$ cat src/rtl/execute_param.sv
// execute_param: parametrised execute stage with registered results, a
// one-cycle result-valid strobe and an optional iterative shift-add multiplier.
//
// Ports
//   clock              system clock, all state updates on the rising edge
//   reset              synchronous, active-low
//   enable_ex          issue strobe; accepted only while busy is low
//   src1, src2, imm    operand A, operand B / store data, sign-extended immediate
//   control_in         {imm_sel, opselect[1:0], operation[2:0]}
//   mem_data_read_in   load data for the current mem_addr
//   mem_addr           combinational src1 + B (load/store address)
//   mem_data_write_out registered store data
//   mem_write_en       registered one-cycle store pulse
//   aluout, carry      registered result and flag
//   mul_hi             registered upper half of the last product
//   out_valid          one-cycle pulse when aluout/carry/mul_hi were updated
//   busy               multiply in progress, new issues are dropped
module execute_param #(
  parameter int WIDTH  = 16,
  parameter bit MUL_EN = 1'b1
) (
  input  logic             clock,
  input  logic             reset,
  input  logic             enable_ex,
  input  logic [WIDTH-1:0] src1,
  input  logic [WIDTH-1:0] src2,
  input  logic [WIDTH-1:0] imm,
  input  logic [5:0]       control_in,
  input  logic [WIDTH-1:0] mem_data_read_in,
  output logic [WIDTH-1:0] mem_addr,
  output logic [WIDTH-1:0] mem_data_write_out,
  output logic             mem_write_en,
  output logic [WIDTH-1:0] aluout,
  output logic             carry,
  output logic [WIDTH-1:0] mul_hi,
  output logic             out_valid,
  output logic             busy
);

  localparam int SHIFT_W = $clog2(WIDTH);
  localparam int CNT_W   = SHIFT_W;

  typedef enum logic [0:0] {
    ST_IDLE = 1'b0,
    ST_MUL  = 1'b1
  } state_t;

  state_t             state_q, state_d;
  logic [CNT_W-1:0]   cnt_q, cnt_d;
  logic [WIDTH-1:0]   mcand_q, mcand_d;
  logic [WIDTH-1:0]   acc_hi_q, acc_hi_d;
  logic [WIDTH-1:0]   acc_lo_q, acc_lo_d;
  logic [WIDTH-1:0]   aluout_q, aluout_d;
  logic               carry_q, carry_d;
  logic [WIDTH-1:0]   mul_hi_q, mul_hi_d;
  logic [WIDTH-1:0]   wdata_q, wdata_d;
  logic               we_q, we_d;
  logic               out_valid_q, out_valid_d;
  logic               busy_q, busy_d;

  logic               imm_sel_s;
  logic [1:0]         opsel_s;
  logic [2:0]         op_s;
  logic [WIDTH-1:0]   b_s;
  logic               issue_s;
  logic [WIDTH:0]     sum_s;
  logic [WIDTH:0]     diff_s;
  logic [SHIFT_W-1:0] shamt_s;
  logic [WIDTH:0]     sll_s;
  logic [WIDTH:0]     srl_s;
  logic [WIDTH:0]     sra_s;
  logic [WIDTH:0]     mul_sum_s;
  logic [WIDTH-1:0]   step_hi_s;
  logic [WIDTH-1:0]   step_lo_s;

  assign imm_sel_s = control_in[5];
  assign opsel_s   = control_in[4:3];
  assign op_s      = control_in[2:0];
  assign b_s       = imm_sel_s ? imm : src2;
  assign issue_s   = enable_ex & ~busy_q & reset;

  assign sum_s  = {1'b0, src1} + {1'b0, b_s};
  // Two's-complement subtract; the carry out is the "no borrow" flag.
  assign diff_s = {1'b0, src1} + {1'b0, ~b_s} + {{WIDTH{1'b0}}, 1'b1};
  assign mem_addr = sum_s[WIDTH-1:0];

  // Shifts are done one bit wider so the last bit shifted out lands in the
  // extra bit; for a zero amount that extra bit is the zero padding.
  assign shamt_s = b_s[SHIFT_W-1:0];
  assign sll_s   = {1'b0, src1} << shamt_s;
  assign srl_s   = {src1, 1'b0} >> shamt_s;
  assign sra_s   = $signed({src1, 1'b0}) >>> shamt_s;

  // One shift-add step: add the multiplicand if the current multiplier bit
  // is set, then shift {hi, lo} right; lo gradually fills with product bits.
  assign mul_sum_s = {1'b0, acc_hi_q} + (acc_lo_q[0] ? {1'b0, mcand_q} : {(WIDTH+1){1'b0}});
  assign step_hi_s = mul_sum_s[WIDTH:1];
  assign step_lo_s = {mul_sum_s[0], acc_lo_q[WIDTH-1:1]};

  // Next-state and next-output computation for issue and multiply sequencing.
  always_comb begin
    state_d     = state_q;
    cnt_d       = cnt_q;
    mcand_d     = mcand_q;
    acc_hi_d    = acc_hi_q;
    acc_lo_d    = acc_lo_q;
    aluout_d    = aluout_q;
    carry_d     = carry_q;
    mul_hi_d    = mul_hi_q;
    wdata_d     = wdata_q;
    we_d        = 1'b0;
    out_valid_d = 1'b0;
    busy_d      = busy_q;

    case (state_q)
      ST_IDLE: begin
        if (issue_s) begin
          out_valid_d = 1'b1;
          case (opsel_s)
            2'b00: begin
              carry_d = 1'b0;
              case (op_s)
                3'b000: {carry_d, aluout_d} = sum_s;
                3'b001: {carry_d, aluout_d} = diff_s;
                3'b010: aluout_d = src1 & b_s;
                3'b011: aluout_d = src1 | b_s;
                3'b100: aluout_d = src1 ^ b_s;
                3'b101: aluout_d = ~src1;
                3'b110: aluout_d = b_s;
                3'b111: aluout_d = src1;
                default: aluout_d = src1;
              endcase
            end
            2'b01: begin
              case (op_s)
                3'b001: begin
                  aluout_d = srl_s[WIDTH:1];
                  carry_d  = srl_s[0];
                end
                3'b010: begin
                  aluout_d = sra_s[WIDTH:1];
                  carry_d  = sra_s[0];
                end
                default: begin
                  aluout_d = sll_s[WIDTH-1:0];
                  carry_d  = sll_s[WIDTH];
                end
              endcase
            end
            2'b10: begin
              carry_d = 1'b0;
              case (op_s)
                3'b000: aluout_d = mem_data_read_in;
                3'b001: begin
                  aluout_d = sum_s[WIDTH-1:0];
                  wdata_d  = src2;
                  we_d     = 1'b1;
                end
                default: aluout_d = sum_s[WIDTH-1:0];
              endcase
            end
            2'b11: begin
              if (MUL_EN) begin
                // Result is reported when the last iteration retires.
                out_valid_d = 1'b0;
                state_d     = ST_MUL;
                busy_d      = 1'b1;
                cnt_d       = {CNT_W{1'b0}};
                mcand_d     = src1;
                acc_hi_d    = {WIDTH{1'b0}};
                acc_lo_d    = b_s;
              end else begin
                // NOP: results hold, only the valid strobe fires.
                aluout_d = aluout_q;
              end
            end
            default: begin
              out_valid_d = 1'b0;
            end
          endcase
        end else begin
          out_valid_d = 1'b0;
        end
      end
      ST_MUL: begin
        acc_hi_d = step_hi_s;
        acc_lo_d = step_lo_s;
        cnt_d    = cnt_q + {{(CNT_W-1){1'b0}}, 1'b1};
        if (cnt_q == CNT_W'(WIDTH-1)) begin
          aluout_d    = step_lo_s;
          mul_hi_d    = step_hi_s;
          carry_d     = |step_hi_s;
          busy_d      = 1'b0;
          out_valid_d = 1'b1;
          state_d     = ST_IDLE;
          cnt_d       = {CNT_W{1'b0}};
        end else begin
          busy_d = 1'b1;
        end
      end
      default: begin
        state_d = ST_IDLE;
        busy_d  = 1'b0;
        cnt_d   = {CNT_W{1'b0}};
      end
    endcase
  end

  // State and output registers with synchronous active-low reset.
  always_ff @(posedge clock) begin
    if (!reset) begin
      state_q     <= ST_IDLE;
      cnt_q       <= {CNT_W{1'b0}};
      mcand_q     <= {WIDTH{1'b0}};
      acc_hi_q    <= {WIDTH{1'b0}};
      acc_lo_q    <= {WIDTH{1'b0}};
      aluout_q    <= {WIDTH{1'b0}};
      carry_q     <= 1'b0;
      mul_hi_q    <= {WIDTH{1'b0}};
      wdata_q     <= {WIDTH{1'b0}};
      we_q        <= 1'b0;
      out_valid_q <= 1'b0;
      busy_q      <= 1'b0;
    end else begin
      state_q     <= state_d;
      cnt_q       <= cnt_d;
      mcand_q     <= mcand_d;
      acc_hi_q    <= acc_hi_d;
      acc_lo_q    <= acc_lo_d;
      aluout_q    <= aluout_d;
      carry_q     <= carry_d;
      mul_hi_q    <= mul_hi_d;
      wdata_q     <= wdata_d;
      we_q        <= we_d;
      out_valid_q <= out_valid_d;
      busy_q      <= busy_d;
    end
  end

  assign aluout             = aluout_q;
  assign carry              = carry_q;
  assign mul_hi             = mul_hi_q;
  assign mem_data_write_out = wdata_q;
  assign mem_write_en       = we_q;
  assign out_valid          = out_valid_q;
  assign busy               = busy_q;

endmodule

$ cat config.mk
export PLATFORM = ihp-sg13g2
export DESIGN_NAME = execute_param
export DESIGN_NICKNAME = d
export VERILOG_FILES = /design/src/rtl/execute_param.sv
export SDC_FILE = /design/constraint.sdc
export NUM_CORES = 1
export LEC_CHECK = 0
export ABC_AREA = 1
export BUFFER_PORTS_ARGS = -buffer_cell sg13g2_buf_2
export CORE_MARGIN = 20
export CORE_UTILIZATION = 50
export DETAILED_ROUTE_END_ITERATION = 8
export HOLD_SLACK_MARGIN = 0.05
export PLACE_DENSITY = 0.79
export SYNTH_ARGS = -nofsm -noshare
export SYNTH_HDL_FRONTEND = slang
export SYNTH_SLANG_ARGS = --single-unit
$ cat constraint.sdc
create_clock -name clock -period 3 [get_ports clock]
set_clock_uncertainty 0.2 [all_clocks]
set_input_delay 0.3 -clock clock [delete_from_list [all_inputs] [get_ports clock]]
set_output_delay 0.3 -clock clock [all_outputs]
set_load 0.005 [all_outputs]
**Word level (Yosys, flattened, before mapping)**

Cells that the tools add are included.

- Equality and inequality tests: 15
- Reductions and logical operators: 9
- Muxes and demuxes: 37
- Add/sub/neg operators: 5
- Bitwise logic cells: 12
- Shifts and indexed selects: 3

Operator list:

| operator | number |
|---|---|
| 16-bit two-way mux | 9 |
| 16-bit one-hot mux with 2 select lines | 4 |
| 16-bit one-hot mux with 8 select lines | 1 |
| 16-bit by 16-bit adder with 17-bit output | 3 |
| 16-bit one-hot mux with 3 select lines | 1 |
| 16-bit inverter | 2 |
| 17-bit by 1-bit adder with 17-bit output, second input constant | 1 |
| 16-bit by 4-bit << shifter with 17-bit output | 1 |
| 17-bit by 4-bit right shift with 17-bit output | 1 |
| 17-bit by 4-bit >>> shifter with 17-bit output | 1 |
| 16-bit bitwise AND | 1 |
| 16-bit bitwise OR | 1 |
| 16-bit OR reduction | 1 |
| 16-bit bitwise XOR | 1 |
| 3-bit equality test, second input constant | 4 |
| 4-bit two-way mux | 3 |
| 1-bit one-hot mux with 2 select lines | 6 |
| 1-bit two-way mux | 11 |
| 4-bit one-hot mux with 2 select lines | 1 |
| 3-bit by 2-bit equality test with 1-bit output, second input constant | 2 |
| 3-bit AND reduction | 2 |
| 1-bit inverter | 5 |
| 4-bit by 1-bit adder with 4-bit output, second input constant | 1 |
| 2-bit equality test, second input constant | 2 |
| 13 further kinds | 16 |

- Flip-flop bits (word level): 105
- Logic and storage cells: 93

**Longest topological paths before layout**

Gate-level depths: netlist of the first run.

- Depth after elaboration: 8
- Mapped depth: 33

**Worst setup path before layout of the first run**

No wires, ideal clock.

- Kind: input-to-reg
- From: input port control_in[5]
- To: register aluout_q[14], in the netlist aluout[14]
- Path slack: 578 ps
- Arrival: 2099 ps
- Path buffers: 3
- Stages on the path: 23
- Data required time: 2678 ps
- Library setup time: 122 ps
- Cell sequence: buf_8 > buf_16 > o21ai_1 > buf_2 > xnor2_1 > nand3_1 > nand2_2 > nand2_2 > nand2_2 > nand2_2 > o21ai_1 > nand3_1 > nand2_2 > nand3_1 > nand2_2 > nand3_1 > a21oi_2 > xnor2_1 > nand2b_1 > a21oi_1 > nand2_2 > nand2_2 > a21oi_2

- Elaborated cells between the ends (all ways): 17
- Those cells by class: add/sub: 3; shift: 3; mux: 7; bitwise: 4

RTL lines:

| item | line | RTL |
|---|---|---|
| from (decl) | 28 | `input logic [5:0] control_in,` |
| 16-bit two-way mux (*) | 79 | `assign b_s = imm_sel_s ? imm : src2;` |
| 16-bit by 16-bit adder with 17-bit output (*) | 82 | `assign sum_s = {1'b0, src1} + {1'b0, b_s};` |
| net mem_addr[14] | 30 | `output logic [WIDTH-1:0] mem_addr,` |
| 16-bit one-hot mux with 8 select lines / 16-bit two-way mux (equally long branches) | 122, 152 |  |
| 16-bit one-hot mux with 3 select lines (*) | 119 | `case (opsel_s)` |
| 16-bit two-way mux (*) | 117 | `if (issue_s) begin` |
| 16-bit one-hot mux with 2 select lines (*) | 115 | `case (state_q)` |
| to (signal assigned) | 217 | `aluout_q <= {WIDTH{1'b0}};` |
| to (signal assigned) | 230 | `aluout_q <= aluout_d;` |
| to (decl) | 53 | `logic [WIDTH-1:0] aluout_q, aluout_d;` |

The timed path passes the listed nets; every way through them passes the cells marked *. The select of a mux whose other input is x is not followed.
A chain may end at the register's enable or synchronous reset.

**Worst setup path in the final report of the first run**

- From: input port control_in[5]
- To: output port mem_addr[15]

- Longest elaborated chain between the ends: 2

RTL lines:

| item | line |
|---|---|
| 16-bit two-way mux | 79 |
| 16-bit by 16-bit adder with 17-bit output | 82 |
| to (decl) | 30 |

Every way passes these cells.

==> results of run 1 <==
-- synth_stat cells (all sizes together) --
cell type  number  area share, %
xnor2          17            1.5
a21oi         197             11
a22oi          31            2.1
a221oi         25            2.2
o21ai         178            9.9
and3            2           0.16
nand3          82            4.6
nor2b          19            1.1
xor2            7           0.62
mux2            7           0.78
tiehi           1          0.045
or3             1          0.078
a21o           10           0.78
nand2b         30            1.7
or2             1          0.056
inv           174            6.0
dfrbpq        105             32
nor2          136            6.2
nor3           17           0.95
buf            85            4.3
and2            4           0.22
nand4           7           0.47
nand2         294             14
nor4            2           0.13
-- worst reg2reg max path: cells and delay by family (launching register included) --
family	cells	stage delay [ns]
AND/OR/NAND/NOR	20	1.68
XOR/XNOR	1	0.14
flip-flops	1	0.23
AO/OA/AOI/OAI	3	0.37
-- logic make-up after synthesis --
group | after synthesis | synth area share (%)
compound gates | 441 | 26.1
xor+xnor | 24 | 2.14
buf+inv | 259 | 10.3
flops | 105 | 31.6
mux | 7 | 0.780
other cells | 1 | 0.0446
simple gates | 595 | 29.1
-- power by group --
part	internal, mW	switching [mW]
combinational	0.265	0.511
sequential	1.94	0.0147
clock	0.806	0.413
total	3.01	0.939
-- final cells by class --
class	count	area (sq um)	area share, %
flip-flops and latches	105	5150	26.3
clock inverters	7	38.1	0.194
inverters	174	969	4.94
tie cells	105	762	3.89
multi-input cells	1067	9470	48.3
clock buffers	17	749	3.82
repair buffers	279	2460	12.6
-- stage by stage --
stage	std cells	hold slack, ns	utilization [%]	setup WS [ns]	TNS, ns
final	1754	0.0914	61.3	0.179	0
after global routing	1754	0.106	61.3	-0.0264	-0.0350
after CTS	1746	0.0855	61.0	0.0731	0
after detailed placement	1704	0.0868	57.6	0.0762	0
after global placement	1704	0.0816	57.6	0.168	0
after floorplan	1536	0.0758	-	0.578	0
-- routing by layer --
layer | vias up | share of wire (%) | wire [um]
Metal5 | - | 0.45 | 208
Metal4 | 25 | 10 | 4800
Metal3 | 624 | 40 | 18700
Metal2 | 4922 | 49 | 22500
Metal1 | 5368 | - | -
-- path summary, 6_finish.rpt --
check / from / endpoint / cells after the start
hold / removal: mul_hi[8]$_SDFFE_PN0P_ / mul_hi[8]$_SDFFE_PN0P_ / 2
hold reg to reg: mul_hi[8]$_SDFFE_PN0P_ / mul_hi[8]$_SDFFE_PN0P_ / 2
setup reg to reg: mcand_q[0]$_SDFFE_PN0P_ / carry$_SDFFE_PN0P_ / 24
setup / recovery: control_in[5] / mem_addr[15] / 23
-- timing repair --
action,4_1_cts,5_1_grt
setup buffers,0,8
hold endpoints to repair,16,0
hold buffers,18,0
resized for setup,0,7
endpoints found under the setup margin,0,3
-- registers in the layout (all words and copies together), names as in the netlist --
register            cells
acc_hi_q               16
acc_lo_q               16
aluout                 16
mcand_q                16
mem_data_write_out     16
mul_hi                 16
cnt_q                   4
busy                    1
carry                   1
mem_write_en            1
out_valid               1
state_q                 1
==> flow_summary.ini, run 1 <==
[routing]
via_count = 10900
drc = 0
drt-total-wl_um = 46200
ant_nets = 0
dr.pass1.iters = 4
drt_iter0_drc = 1029
post_drt_wl_per_cell_um = 26.3
viasPerCell = 6.24

[clocking]
cts-htree-levels = 4
root_buffer = buf_8
clk_pin_slew_ns = 0.03
cts_sinks = 105
clkLatencyLatePin_ns = 0.31
cts_tree = built
cts_max_path_buffers = 2
numCtsBuffers = 17

[worst_hold_path]
hold_path_class = reg2reg

[timing]
drv_fanout = 1
worst_pin_slew_ns = 0.635
max_slew_margin_pct = 74.7
report.final.hold_viol_count = 0
fmax_ghz = 0.355
maxSlewViolCount = 0
period_needed_ns = 2.82
setup_violations = 0
fin_crit_sh_pct = 94.0
rsz0062_at_grt = yes

[floorplan]
die_y_um = 220
fp.dieW_um = 220
die_area_sq_um = 48600
start_util_pct = 50.9
taps = 0
io_pins = 141
rows = 47
core_area_sq_um = 32000

[place]
numPortBuffers = 140
gp_congestion = 0.609
place_hpwl_um = 38300
place_area_sq_um = 18400

[layout]
layout_common_cells = nand2_1 (273), a21oi_1 (194), o21ai_1 (178), inv_1 (177), buf_2 (147)
design_area_sq_um = 19600
antennaDiodeCount = 0
final_common_cell = nand2_1
drive_above_1_share_pct = 11.5
n_fill_cell = 1865
areaGrowthSynthToFinish_pct = 20.4
nets = 1822

[global_routing]
grt_use_metal3_pct = 18.3
use_metal4_pct = 0.822
grt_max_degree = 17
grt_pass1_wl_um = 69400
grt_usage_pct = 12.5
grtUsagemetal2_pct = 32.7
grt_busiest_layer = Metal2
grt-ovfl-total = 0
grt_pass1_vias = 10200
antenna_found_initial = 0

[synth]
ys_types = 34
ys_seq_elements = 105
synthCells = 1432
synthesis.yosys.warnings = 1
syn_area_per_cell_sq_um = 11.4
synth-seq-area-share_pct = 31.6
syn_area_sq_um = 16300

[power]
power_density_nw_per_um2 = 201
total_power_mw = 3.95
p_leak_nw = 849
max-vdd-ir-drop_mv = 9.87

[flow_run]
cap_violations = 0

[setup_path]
max_stage_delay_ns = 0.15
crit_path_end_kind = output pin
worstPathCellList = buf_2 -> buf_1 -> buf_2 -> nand2_1 -> o21ai_1 -> inv_1 -> nor2_1 -> nor2_2 -> nand3_1 -> nand2_2 -> nand3_1 -> nand2_1 -> nand3_1 -> nand2_1 -> nand3_1 -> nand2_1 -> nand2_1 -> nand2_1 -> nand2_2 -> inv_2 -> nand2_1 -> nand2_1 -> buf_2
worst-endpoint-arrival_ns = 2.32
crit_buf_inv = 6
reg2reg_slack_ns = 0.27
worst_setup_path_start_kind = input pin
crit_family = simple AND/OR/NAND/NOR gates
worstPathRequired_ns = 2.50
cpMostUsedCell = nand2_1
worstSetupPathType = in2out
path_max_fanout = 8
slowest_stage = nand3_1

[status]
violations = fanout limit
outcome = finished with violations
No activity file was read; power rests on OpenSTA's default activity.
==> inputs of run 2 (changes only) <==
--- a/config.mk
+++ b/config.mk
@@ -8,10 +8,10 @@
 export ABC_AREA = 1
 export BUFFER_PORTS_ARGS = -buffer_cell sg13g2_buf_2
 export CORE_MARGIN = 20
-export CORE_UTILIZATION = 50
+export CORE_UTILIZATION = 38
+export CTS_BUF_LIST = sg13g2_buf_8 sg13g2_buf_16
 export DETAILED_ROUTE_END_ITERATION = 8
-export HOLD_SLACK_MARGIN = 0.05
-export PLACE_DENSITY = 0.79
+export PLACE_DENSITY = 0.64
 export SYNTH_ARGS = -nofsm -noshare
 export SYNTH_HDL_FRONTEND = slang
 export SYNTH_SLANG_ARGS = --single-unit
==> run 2 against run 1 <==
The run still ends with fanout limit unresolved; setup slack worse by 0.061 ns; count of clock-buffer cells in the layout unchanged; global-route usage down 1.8 points; sequential share of layout area down 0.23 points; wire length up 8.3%; combinational power up 5.8%; largest power group unchanged.
==> flow_summary.ini, run 2 (synthesized netlist as in run 1, its figures left out) <==
[power]
netSwitchingPower_mw = 0.990
internal_power_mw = 3.02
p_comb_share_pct = 20.4
power_density_nw_per_um2 = 203
p_clk_share_pct = 31.0
pwr-share-seq_pct = 48.6
max-vdd-ir-drop_mv = 4.10
p_leak_nw = 1450
switching_share_pct = 24.7

[routing]
drt_iter0_drc = 808
via_count = 10800
dr.pass1.iters = 5
ant_nets = 0
drt-total-wl_um = 50000
drc = 0
post_drt_wl_per_cell_um = 28.2
viasPerCell = 6.12

[timing]
worst_slack_ns = 0.118
max_slew_margin_pct = 72.4
timing.hold.ws_ns = 0.0204
period_needed_ns = 2.88
worst_pin_slew_ns = 0.693
fin_crit_sh_pct = 96.1
maxSlewViolCount = 0
drv_fanout = 1
setup_violations = 0
fmax_ghz = 0.347
report.final.hold_viol_count = 0

[global_routing]
grt_pass1_wl_um = 74200
grt-ovfl-total = 0
grt_max_degree = 17
grt_usage_pct = 10.7
antenna_found_initial = 0
grt_pass1_vias = 10400

[clocking]
numCtsBuffers = 17
cts_sinks = 105
root_buffer = buf_8
cts_tree = built
cts-htree-levels = 4
cts_max_path_buffers = 2
clk_pin_slew_ns = 0.03
clkLatencyLatePin_ns = 0.31

[setup_path]
worstPathRequired_ns = 2.50
worstSetupPathType = in2out
worstReg2RegEnd = carry$_SDFFE_PN0P_
crit_buf_inv = 4
worst_setup_path_start_kind = input pin
slowest_stage = nand3_1
cpMostUsedCell = nand2_2
path_max_fanout = 6
crit_path_end_kind = output pin
path_depth = 21
r2r_cells = 23
worst-endpoint-arrival_ns = 2.38
max_stage_delay_ns = 0.20
crit_family = simple AND/OR/NAND/NOR gates
worstPathCellList = buf_2 -> inv_2 -> nand2_1 -> a21oi_2 -> a21oi_1 -> nand2_1 -> nand3_1 -> nand2_2 -> nand2_2 -> nand2_2 -> nand2_2 -> o21ai_1 -> nand3_1 -> nand2_2 -> nand3_1 -> nand2_2 -> nand3_1 -> a21oi_2 -> xnor2_1 -> buf_2 -> buf_8
r2r_start = mcand_q[0]$_SDFFE_PN0P_
reg2reg_slack_ns = 0.30

[floorplan]
taps = 0
rows = 54
start_util_pct = 38.6
io_pins = 141
die_y_um = 247
core_area_sq_um = 42100
die_area_sq_um = 61000
fp.dieW_um = 247

[layout]
nets = 1841
areaGrowthSynthToFinish_pct = 21.4
final_util_pct = 46.9
final_common_cell = nand2_1
drive_above_1_share_pct = 11.8
antennaDiodeCount = 0
instances_no_fill = 1773
layout_common_cells = nand2_1 (267), a21oi_1 (194), o21ai_1 (178), inv_1 (175), buf_2 (145)

[status]
outcome = finished with violations
violations = fanout limit

[worst_hold_path]
hold_depth = 3
hold_path_class = in2reg
hp-start = reset
hold_end = mcand_q[1]$_SDFFE_PN0P_

[flow_run]
cap_violations = 0

[place]
post-place-ws_ns = 0.0367
place_hpwl_um = 41500
numPortBuffers = 140
placedCellCount = 1706
gp_congestion = 0.533
-- run 2: cell count changes in the layout (fill, tap and decap cells not counted), sizes merged --
cell | previous run | this run
buf | 278 | 299
dlygate4sd2 | 0 | 1
dlygate4sd3 | 18 | 15
-- run 2: cell type report --
type,instances,area (sq um)
Fill cell,2751,22400
Multi-Input combinational cell,1067,9500
Sequential cell,105,5150
Timing Repair Buffer,298,2600
Inverter,174,973
Tie cell,105,762
Clock buffer,17,749
Clock inverter,7,38.1
-- run 2: timing repair --
action / in CTS / in global routing
hold endpoints to repair: 16 / 0
endpoints found under the setup margin: 0 / 6
resized for setup: 0 / 19
hold buffers: 16 / 0
setup buffers: 0 / 28
-- run 2: routing by layer --
layer | vias up | global-route usage [%] | wire length, um
Metal5 | - | 0 | 93
Metal4 | 8 | 0.299 | 3200
Metal3 | 470 | 16.7 | 21800
Metal2 | 4970 | 26.9 | 24900
Metal1 | 5394 | - | -
-- run 2: how the worst max path moves through the flow --
stage                         endpoint  slack [ns]          start
2_1_floorplan  aluout[14]$_SDFFE_PN0P_        0.58  control_in[5]
3_3_place_gp   aluout[13]$_SDFFE_PN0P_        0.06  control_in[5]
3_5_place_dp        carry$_SDFFE_PN0P_        0.04  control_in[5]
4_1_cts                   mem_addr[14]        0.03        src2[4]
5_1_grt        aluout[14]$_SDFFE_PN0P_       -0.08  control_in[5]
6_report                  mem_addr[14]        0.12  control_in[5]
-- run 2: worst reg2reg max path, stage by stage, from the launching register on --
cell and delay (ns):
dfrbpq_1 0.24, nand3_1 0.13, o21ai_1 0.15, nand2_1 0.08
nand2_1 0.07, nand2_1 0.06, nand2_1 0.06, nand2_1 0.06
nand2_1 0.06, nand2_1 0.08, nand3_1 0.07, nand3_1 0.10
nand3_1 0.07, nand2_2 0.08, o21ai_1 0.13, nand3_1 0.16
nand2_1 0.08, nand2_1 0.07, xnor2_1 0.14, nor2_1 0.08
nor2b_1 0.12, nand3_1 0.17, nand2_1 0.06, a21oi_1 0.06
-- run 2: power groups by stage --
stage,logic (mW),registers (mW),clock network [mW]
3_5_place_dp,0.757,1.97,0
2_1_floorplan,0.472,1.96,0
6_report,0.821,1.95,1.24
5_1_grt,0.903,1.95,1.33
3_3_place_gp,0.755,1.97,0
4_1_cts,0.774,1.95,1.27
-- run 2: per-stage QoR --
stage               TNS [ns]  cell area [sq um]  power, mW
global placement           0              18400       2.72
CTS                        0              19500       4.00
finish                     0              19800       4.02
floorplan                  0              17000       2.44
global route          -0.139              19800       4.18
detailed placement         0              18400       2.73
